`src/rtl/reg_scoreboard.sv`:
```
// Pending-write scoreboard: per-register busy bit plus a forward-latency countdown.
// Optional stall statistic is built only when SCOREBOARD_STATS_EN is defined.
module reg_scoreboard #(
    parameter int NREG  = 32,
    parameter int LAT_W = 4
) (
    input  logic             clk,
    input  logic             rst_n,
    input  logic             issue_valid,
    input  logic [4:0]       issue_rd,
    input  logic [LAT_W-1:0] issue_lat,
    input  logic             flush,
    input  logic             wb_valid,
    input  logic [4:0]       wb_rd,
    input  logic [4:0]       rs1_IDR,
    input  logic [4:0]       rs2_IDR,
    input  logic             rs1_used,
    input  logic             rs2_used,
    output logic             no_forwarding_data,
    output logic [NREG-1:0]  busy_vec,
    output logic [31:0]      stall_cycles
);

    logic [NREG-1:0]  busy;
    logic [LAT_W-1:0] cnt [NREG];
    logic             rs1_pending;
    logic             rs2_pending;
    logic             issue_accept;
    logic             wb_hit;
    logic [NREG-1:0]  issue_sel;
    logic [NREG-1:0]  wb_sel;

    // Issue handshake: issue_valid is a one-cycle offer with no ready; it is taken
    // only when IDR is not stalled, not flushed, and the destination is not x0.
    always_comb begin
        rs1_pending = rs1_used && (rs1_IDR != 5'd0) && busy[rs1_IDR] && (cnt[rs1_IDR] != '0);
        rs2_pending = rs2_used && (rs2_IDR != 5'd0) && busy[rs2_IDR] && (cnt[rs2_IDR] != '0);
        no_forwarding_data = rs1_pending || rs2_pending;
        issue_accept = issue_valid && !flush && !no_forwarding_data && (issue_rd != 5'd0);
        wb_hit = wb_valid && (wb_rd != 5'd0);
    end

    always_comb begin
        issue_sel = '0;
        wb_sel    = '0;
        if (issue_accept) issue_sel[issue_rd] = 1'b1;
        if (wb_hit)       wb_sel[wb_rd]       = 1'b1;
    end

    // A newer issue owns the entry even when WB retires the same register this cycle.
    always_ff @(posedge clk) begin
        if (!rst_n) begin
            busy <= '0;
            for (int r = 0; r < NREG; r++) cnt[r] <= '0;
        end else begin
            for (int r = 0; r < NREG; r++) begin
                if (issue_sel[r]) begin
                    busy[r] <= 1'b1;
                    cnt[r]  <= issue_lat;
                end else if (wb_sel[r]) begin
                    busy[r] <= 1'b0;
                    cnt[r]  <= '0;
                end else if (cnt[r] != '0) begin
                    cnt[r] <= cnt[r] - LAT_W'(1);
                end
            end
        end
    end

    assign busy_vec = busy;

`ifdef SCOREBOARD_STATS_EN
    logic [31:0] stall_cnt;

    always_ff @(posedge clk) begin
        if (!rst_n) begin
            stall_cnt <= '0;
        end else if (no_forwarding_data && (stall_cnt != 32'hFFFF_FFFF)) begin
            stall_cnt <= stall_cnt + 32'd1;
        end
    end

    assign stall_cycles = stall_cnt;
`else
    assign stall_cycles = 32'd0;
`endif

endmodule

```
`config.mk`:
```
export PLATFORM = ihp-sg13g2
export DESIGN_NAME = reg_scoreboard
export DESIGN_NICKNAME = d
export VERILOG_FILES = /design/src/rtl/reg_scoreboard.sv
export SDC_FILE = /design/constraint.sdc
export NUM_CORES = 1
export LEC_CHECK = 0
export BUFFER_PORTS_ARGS = -buffer_cell sg13g2_buf_2
export CAP_MARGIN = 30
export CELL_PAD_IN_SITES_DETAIL_PLACEMENT = 0
export CELL_PAD_IN_SITES_GLOBAL_PLACEMENT = 1
export CORE_ASPECT_RATIO = 0.9
export CORE_UTILIZATION = 30
export CTS_BUF_LIST = sg13g2_buf_4 sg13g2_buf_8
export DETAILED_ROUTE_END_ITERATION = 12
export GPL_TIMING_DRIVEN = 0
export PLACE_DENSITY_LB_ADDON = 0.25
export SLEW_MARGIN = 20
export SYNTH_ARGS = -nofsm -noshare
export SYNTH_HDL_FRONTEND = slang
export SYNTH_SLANG_ARGS = --single-unit
```
`constraint.sdc`:
```
create_clock -name clk -period 2.4 [get_ports clk]
set_clock_uncertainty 0.15 [all_clocks]
set_input_delay 0.36 -clock clk [delete_from_list [all_inputs] [get_ports clk]]
set_output_delay 0.36 -clock clk [all_outputs]
set_load 0.02 [all_outputs]
```
==> impl_metrics.ini, run 1 <==
[timing]
max_slew_margin_pct = 85.2
rsz0062_at_grt = yes
fmax_mhz = 419
post-route-period-util_pct = 99.4
tightest_slew_ns = 0.370
drv_fanout = 1
setup_viol = 0
fin_crit_ns = 2.39
finalHoldViolCount = 0
setup_ws_ns = 0.0145
hold_ws_ns = 0.142
maxSlewViolCount = 0

[route]
drt_iter0_drc = 444
metal4_wirelength_um = 958
route.detailed.drc = 0
detail-route-antenna-nets = 0
num_vias = 8597
finalWirelength_mm = 49.3
metal3_length_mm = 23.9
vias_per_cell = 5.83
wl_metal2_mm = 24.4
drt_first_pass_iters = 4
wl_per_cell_um = 33.4

[yosys]
avgSynthCellArea_um2 = 16.4
ys_seq_area_share_pct = 42.5
ys_seq_elements = 159
synth_cell_types = 40
ys_warn_count = 1
ys.flop_type = dfrbpq_1
synth_area_mm2 = 0.0183
netlist_instances = 1116

[finish]
nFillCells = 3892
postLayoutCellArea_mm2 = 0.0223
drive_gt1_share_pct = 15.1
fin_nets = 1506
final_common_cell = tiehi
diodes = 0
regArea_mm2 = 0.00780
layout_common_cells = 159 x tiehi, 152 x dfrbpq_1, 132 x nor2_1
multi_input_area_mm2 = 0.00925
areaGrowthSynthToFinish_pct = 21.9

[status]
violations = max-fanout violations
status = complete, but fails checks

[worst_hold_path]
worstHoldStart = cnt[0][0]
min_path_cells = 1
hp-class = reg2reg
min_to = cnt[0][0]

[global_route]
track_usage_pct = 8.00
grt_pass1_vias = 8786
grt_max_degree = 17
grt_overflow_total = 0
grt_pass1_wl_mm = 69.8
antenna_found_initial = 0

[clock_tree]
numCtsBuffers = 49
cts_tree = built
cts_buffer_depth = 3
insertion_delay_ns = 0.32
cts_sinks = 159
clk_pin_slew_ns = 0.03
clockRootBuffer = buf_8
htreeDepth = 5

[placement]
io_buffers = 48
dpl_cell_area_mm2 = 0.0204
gp_congestion = 0.488
dpl_worst_slack_ns = -1.24
hpwl_mm = 38.9

[floorplanning]
num_rows = 61
io_pins = 96
start_util_pct = 30.5
die_w_um = 295
die_area_mm2 = 0.0796
tap_cells = 0
die_h_um = 269
core_area_mm2 = 0.0600

[worst_setup_path]
path_class = in2out
crit_buf_inv = 8
rr_startpoint = cnt[24][0]
reg2reg_depth = 13
cp_cell_sequence = buf_8 -> buf_8 -> buf_16 -> buf_1 -> nor4_2 -> or4_1 -> o21ai_1 -> or4_1 -> a221oi_1 -> buf_8 -> buf_16 -> inv_8 -> buf_8
crit_fanout = 5
arrival_ns = 1.88
r2r_end = cnt[12][2]
cpLargestDelayFamily = simple AND/OR/NAND/NOR gates
crit_path_top_delay_cell = nor4_2
r2r_slack_ns = 0.09
crit_path_start_kind = input port
max_stage_delay_ns = 0.24
endpoint_kind = output port
crit_top_cell = buf_8
cp.required_ns = 1.89

[power_and_ir_drop]
leakagePower_uw = 2.45
power_density_mw_per_mm2 = 391
ir_drop_v = 0.0188

[run]
drv_cap = 0
==> Yosys cell counts (16+ instances only) <==
cell      instances  area (um^2)
a21oi_1          72          653
and2_1           21          191
buf_1            68          494
buf_4            16          232
dfrbpq_1        159         7790
inv_1            37          201
mux2_1          125         2270
nand2_1          44          319
nand2_2          29          316
nand2b_1         25          227
nor2_1          134          973
nor2b_1          28          254
nor3_1           56          508
nor4_1           22          240
o21ai_1          82          744
or2_1            30          272
or4_1            19          276
xor2_1           22          319
==> how the worst max path moves through the flow <==
stage,from,endpoint,slack [ns],depth (start not counted)
global placement,rs1_IDR[0],no_forwarding_data,-0.14,11
finish,rs1_IDR[0],no_forwarding_data,0.01,13
detailed placement,rs1_IDR[0],cnt[8][1],-1.24,16
global route,rs1_IDR[0],no_forwarding_data,-0.08,15
CTS,cnt[0][3],cnt[12][2],0.02,13
floorplan,rs1_IDR[0],no_forwarding_data,0.45,10
==> state kept, by name, indices dropped and copies added, names as in the netlist <==
name and flops:
cnt 128, busy_vec 31
==> layout make-up <==
cell class	instances	share of cell area, %
timing repair buffer	120	5.86
multi-input combinational	812	41.4
sequential	159	34.9
clock buffer	49	5.17
clock inverter	1	0.0244
buffer	103	5.37
tie	192	6.24
inverter	38	1.03
==> power by group <==
part           switching [uW]  internal, uW
clock                     850          1490
combinational             961           928
sequential                297          4210
total                    2110          6630
==> per-layer routing <==
layer | track usage, % | up-vias | part of all wire, %
Metal1 | - | 4508 | -
Metal2 | 18.0 | 3958 | 50
Metal3 | 14.2 | 131 | 49
Metal4 | 0.0702 | 0 | 1.9
Metal5 | 0 | - | 0
==> what timing repair did <==
item | CTS | global route
pin swaps | 16 | 25
gates resized for setup | 52 | 14
setup buffers | 10 | 23
hold buffers | 0 | 0
setup endpoints to repair | 156 | 112
hold endpoints to repair | 0 | 0
==> kinds of logic (layout without fill, tap and decap cells) <==
logic type / Yosys count / count (layout) / share of synthesized area [%]
and+or+nand+nor: 472 / 472 / 24.0
AOI/OAI and AO/OA: 177 / 177 / 9.23
DFF: 159 / 159 / 42.5
buffers and inverters: 143 / 311 / 7.65
muxes: 134 / 134 / 14.3
xor gates and xnor gates: 29 / 29 / 2.30
other: 2 / 192 / 0.0792
==> metrics by stage <==
stage / power (uW) / TNS (ns) / instances / utilization (%)
2_1_floorplan: 5850 / 0 / 1306 / -
3_3_place_gp: 6290 / -8.01 / 1354 / 33.6
3_5_place_dp: 6340 / -165.39 / 1393 / 34.0
4_1_cts: 8760 / 0 / 1452 / 36.7
5_1_grt: 9140 / -0.799 / 1474 / 37.2
6_report: 8740 / 0 / 1474 / 37.2
Power figures use the tool's default switching activity.
==> run 2, diff against run 1 <==
--- a/config.mk
+++ b/config.mk
@@ -11,7 +11,6 @@
 export CELL_PAD_IN_SITES_GLOBAL_PLACEMENT = 1
 export CORE_ASPECT_RATIO = 0.9
 export CORE_UTILIZATION = 30
-export CTS_BUF_LIST = sg13g2_buf_4 sg13g2_buf_8
 export DETAILED_ROUTE_END_ITERATION = 12
 export GPL_TIMING_DRIVEN = 0
 export PLACE_DENSITY_LB_ADDON = 0.25
==> impl_metrics.ini, run 2 (synthesized netlist as in run 1, its figures left out) <==
[route]
detail-route-antenna-nets = 0
finalWirelength_mm = 49.1
drt_iter0_drc = 444
drt_first_pass_iters = 4
route.detailed.drc = 0
wl_per_cell_um = 33.5
num_vias = 8584
vias_per_cell = 5.86

[clock_tree]
hold_buffers = 0
htreeDepth = 5
cts_sinks = 159
insertion_delay_ns = 0.39
clockRootBuffer = buf_8
clk_pin_slew_ns = 0.03
cts_buffer_depth = 3
cts_tree = built
numCtsBuffers = 49

[finish]
largest_reg_flops = 128
top_register = cnt
diodes = 0
nFillCells = 3864
areaGrowthSynthToFinish_pct = 22.9
final_common_cell = tiehi
fin_nets = 1496
drive_gt1_share_pct = 14.3
utilization_pct = 37.5
layout_common_cells = 159 x tiehi, 156 x dfrbpq_1, 134 x nor2_1

[global_route]
metal3_usage_pct = 14.4
grt_max_degree = 17
grtUsagemetal4_pct = 0.130
grt_pass1_vias = 8811
antenna_found_initial = 0
metal2_usage_pct = 17.8
grt_overflow_total = 0
grt_pass1_wl_mm = 69.7
track_usage_pct = 8.00
top_usage_layer = Metal2

[timing]
drv_fanout = 1
maxSlewViolCount = 0
setup_viol = 1
finalHoldViolCount = 0
post-route-period-util_pct = 101
fmax_mhz = 414
setup_ws_ns = -0.0175
fin_crit_ns = 2.42
tightest_slew_ns = 0.427
rsz0062_at_grt = yes
max_slew_margin_pct = 83.0

[floorplanning]
die_h_um = 269
io_pins = 96
die_area_mm2 = 0.0796
start_util_pct = 30.5
die_w_um = 295
num_rows = 61
core_area_mm2 = 0.0600
tap_cells = 0

[worst_setup_path]
arrival_ns = 1.91
path_class = in2out
reg2reg_depth = 14
crit_fanout = 8
r2r_slack_ns = 0.14
r2r_end = cnt[10][1]
cp.required_ns = 1.89
crit_path_start_kind = input port
rr_startpoint = cnt[0][1]
endpoint_kind = output port

[status]
status = complete, but fails checks
violations = max-fanout violations, negative setup slack

[power_and_ir_drop]
ir_drop_v = 0.0281
leakagePower_uw = 2.45
power_density_mw_per_mm2 = 414

[worst_hold_path]
min_path_cells = 4
hp-class = in2reg
min_to = busy_vec[24]
worstHoldStart = issue_rd[2]

[run]
drv_cap = 0

[placement]
io_buffers = 48
dpl_worst_slack_ns = -1.24
hpwl_mm = 38.9
gp_congestion = 0.488
## run 2: cell types whose count changed in the layout (fill, tap and decap cells not counted), moves of 2 or more
cell / before / now
buf_8: 65 / 52
buf_2: 58 / 56
buf_4: 26 / 19
buf_16: 8 / 22
nor2_1: 132 / 134
dfrbpq_1: 152 / 156
buf_1: 111 / 109
inv_2: 0 / 2
dfrbpq_2: 7 / 3
nor2_2: 2 / 0
## run 2: how the worst max path moves through the flow
stage	startpoint	endpoint	slack [ns]	depth (start not counted)
after global placement	rs1_IDR[0]	no_forwarding_data	-0.14	11
after global routing	cnt[0][3]	no_forwarding_data	-0.19	11
after CTS	cnt[23][3]	no_forwarding_data	-0.09	11
after floorplan	rs1_IDR[0]	no_forwarding_data	0.45	10
after detailed placement	rs1_IDR[0]	cnt[8][1]	-1.24	16
final	rs1_IDR[0]	no_forwarding_data	-0.02	15
## run 2: power by group
part / switching, uW / internal (uW) / total [uW]
clock network: 933 / 1980 / 2910
registers: 296 / 4210 / 4510
logic: 961 / 927 / 1890
## run 2: routing by layer
layer	wire length, um	vias up
Metal1	-	4486
Metal2	24200	3958
Metal3	23900	136
Metal4	1020	4
Metal5	38	-
## run 2: per-stage QoR
stage | TNS [ns] | total power (uW) | instances | cell area [um^2] | hold slack, ns
finish | -0.0175 | 9310 | 1464 | 22500 | 0.162
global route | -0.734 | 9710 | 1464 | 22500 | 0.155
CTS | -2.86 | 9340 | 1453 | 22300 | 0.130
detailed placement | -165.39 | 6340 | 1393 | 20400 | 0.159
global placement | -8.01 | 6290 | 1354 | 20100 | 0.163
floorplan | 0 | 5850 | 1306 | 19700 | 0.135
## run 2: final cells by class
| type | count | area [um^2] | area share, % |
|---|---|---|---|
| buffer | 105 | 1250 | 5.55 |
| clock buffer | 49 | 1500 | 6.68 |
| clock inverter | 1 | 5.44 | 0.0242 |
| inverter | 38 | 216 | 0.959 |
| multi-input combinational | 812 | 9250 | 41.1 |
| sequential | 159 | 7790 | 34.6 |
| tie | 192 | 1390 | 6.19 |
| timing repair buffer | 108 | 1100 | 4.90 |
## run 2: timing repair
action | CTS | global route
setup buffers | 10 | 12
gates resized for setup | 44 | 12
endpoints found under the setup margin | 156 | 144
hold endpoints to repair | 0 | 0
pin swaps | 16 | 8
## run 2: worst max-delay path, cell delays in order
cell,delay [ns]
buf_2,0.08
buf_8,0.08
buf_16,0.08
buf_16,0.08
buf_8,0.09
nor2_1,0.07
a22oi_1,0.11
a22oi_1,0.10
o21ai_1,0.07
or4_1,0.24
a221oi_1,0.24
buf_8,0.14
buf_16,0.07
inv_4,0.02
buf_8,0.07
==> run 3, diff against run 2 <==
--- a/config.mk
+++ b/config.mk
@@ -14,7 +14,6 @@
 export DETAILED_ROUTE_END_ITERATION = 12
 export GPL_TIMING_DRIVEN = 0
 export PLACE_DENSITY_LB_ADDON = 0.25
-export SLEW_MARGIN = 20
 export SYNTH_ARGS = -nofsm -noshare
 export SYNTH_HDL_FRONTEND = slang
 export SYNTH_SLANG_ARGS = --single-unit
==> constraint.sdc (replaced) <==
create_clock -name clk -period 3 [get_ports clk]
set_clock_uncertainty 0.15 [all_clocks]
set_input_delay 0.45 -clock clk [delete_from_list [all_inputs] [get_ports clk]]
set_output_delay 0.45 -clock clk [all_outputs]
set_load 0.02 [all_outputs]
==> impl_metrics.ini, run 3 (synthesized netlist as in run 1, its figures left out) <==
[route]
wl_per_cell_um = 33.6
drt_first_pass_iters = 4
num_vias = 8481
finalWirelength_mm = 48.5
route.detailed.drc = 0
vias_per_cell = 5.87
detail-route-antenna-nets = 0
drt_iter0_drc = 417

[timing]
fin_crit_ns = 2.84
setup_ws_ns = 0.160
hold_ws_ns = 0.166
post-route-period-util_pct = 94.7
setup_viol = 0
fmax_mhz = 352
drv_fanout = 1
maxSlewViolCount = 0
tightest_slew_ns = 0.435
finalHoldViolCount = 0
max_slew_margin_pct = 82.7
rsz0062_at_grt = no

[worst_setup_path]
cp.required_ns = 3.12
crit_fanout = 8
crit_path_start_kind = input port
max_stage_delay_ns = 0.26
cp_cell_sequence = buf_2 -> buf_2 -> buf_1 -> inv_2 -> and4_1 -> or4_1 -> nor3_2 -> nor4_1 -> a221oi_1 -> buf_8 -> buf_1 -> buf_16 -> buf_1 -> nand2_2 -> mux2_1
endpoint_kind = flop
crit_top_cell = buf_1
path_class = in2reg
cpLargestDelayFamily = buffers and inverters
arrival_ns = 2.96
crit_buf_inv = 8
crit_path_top_delay_cell = nand2_2

[placement]
dpl_worst_slack_ns = -0.783
dpl_cell_area_mm2 = 0.0204
gp_congestion = 0.488
hpwl_mm = 38.9
io_buffers = 48

[global_route]
grt_pass1_vias = 8749
grt_pass1_wl_mm = 69.1
track_usage_pct = 7.94
grt_max_degree = 17
grt_overflow_total = 0
antenna_found_initial = 0

[worst_hold_path]
hp-class = reg2reg

[clock_tree]
insertion_delay_ns = 0.39
clockRootBuffer = buf_8
cts_tree = built
htreeDepth = 5
cts_sinks = 159
cts_buffer_depth = 3
clk_pin_slew_ns = 0.02
hold_buffers = 0
numCtsBuffers = 49

[power_and_ir_drop]
leakagePower_uw = 2.47
ir_drop_v = 0.00329
power_density_mw_per_mm2 = 336

[finish]
largest_reg_flops = 128
top_register = cnt
layout_common_cells = 159 x dfrbpq_1, 159 x tiehi, 134 x nor2_1
nFillCells = 3889
drive_gt1_share_pct = 12.7
diodes = 0
postLayoutCellArea_mm2 = 0.0220
fin_nets = 1476
multi_input_area_mm2 = 0.00915
regArea_mm2 = 0.00779
areaGrowthSynthToFinish_pct = 20.3

[floorplanning]
die_area_mm2 = 0.0796
start_util_pct = 30.5
die_w_um = 295
tap_cells = 0
io_pins = 96
num_rows = 61
core_area_mm2 = 0.0600
die_h_um = 269

[status]
violations = max-fanout violations
status = complete, but fails checks

[run]
drv_cap = 0
run 3: cell types whose count changed in the layout (fill, tap and decap cells not counted), sizes merged:
| cell | before | now |
|---|---|---|
| buf | 258 | 238 |
run 3: worst min-delay path, stage by stage, from the launching register on:
cell and delay, ns:
dfrbpq_1 0.20, nand2_1 0.05, a21oi_1 0.03
run 3: where the power goes:
| part | internal [uW] | switching (uW) |
|---|---|---|
| Combinational | 710 | 756 |
| Sequential | 3370 | 231 |
| Clock | 1580 | 746 |
run 3: layer usage:
layer / vias to the layer above / global-route usage (%) / routed length [um] / share of wire [%]
Metal1: 4449 / - / - / -
Metal2: 3891 / 17.8 / 24100 / 50
Metal3: 141 / 14.2 / 23500 / 48
Metal4: 0 / 0.0594 / 921 / 1.9
Metal5: - / 0 / 0 / 0
run 3: per-stage QoR:
step	utilization [%]	total power (uW)	std cells	TNS [ns]
floorplan	-	4680	1306	0
global placement	33.6	5040	1354	0
detailed placement	34.0	5070	1393	-85.92
CTS	36.6	7420	1444	0
global route	36.7	7710	1444	0
finish	36.7	7400	1444	0
run 3: final timing paths:
kind	from	to	slack (ns)	cells past startpoint
max	rs2_IDR[1]	cnt[8][1]	0.16	15
min	cnt[0][3]	cnt[0][3]	0.17	2
max reg2reg	cnt[0][0]	cnt[8][1]	0.29	12
min reg2reg	cnt[0][3]	cnt[0][3]	0.17	2
run 3: area by class of cell:
cell class                 count  area share [%]
inverter                      38           0.955
tie                          192            6.32
sequential                   159            35.3
multi-input combinational    812            41.5
clock buffer                  49            6.82
buffer                       105            5.47
clock inverter                 1          0.0247
timing repair buffer          88            3.56
run 3: what timing repair did:
item | in CTS | in global routing
resized for setup | 10 | 10
pin swaps | 1 | 1
gates cloned | 0 | 0
setup buffers | 1 | 0
endpoints found under the setup margin | 116 | 79
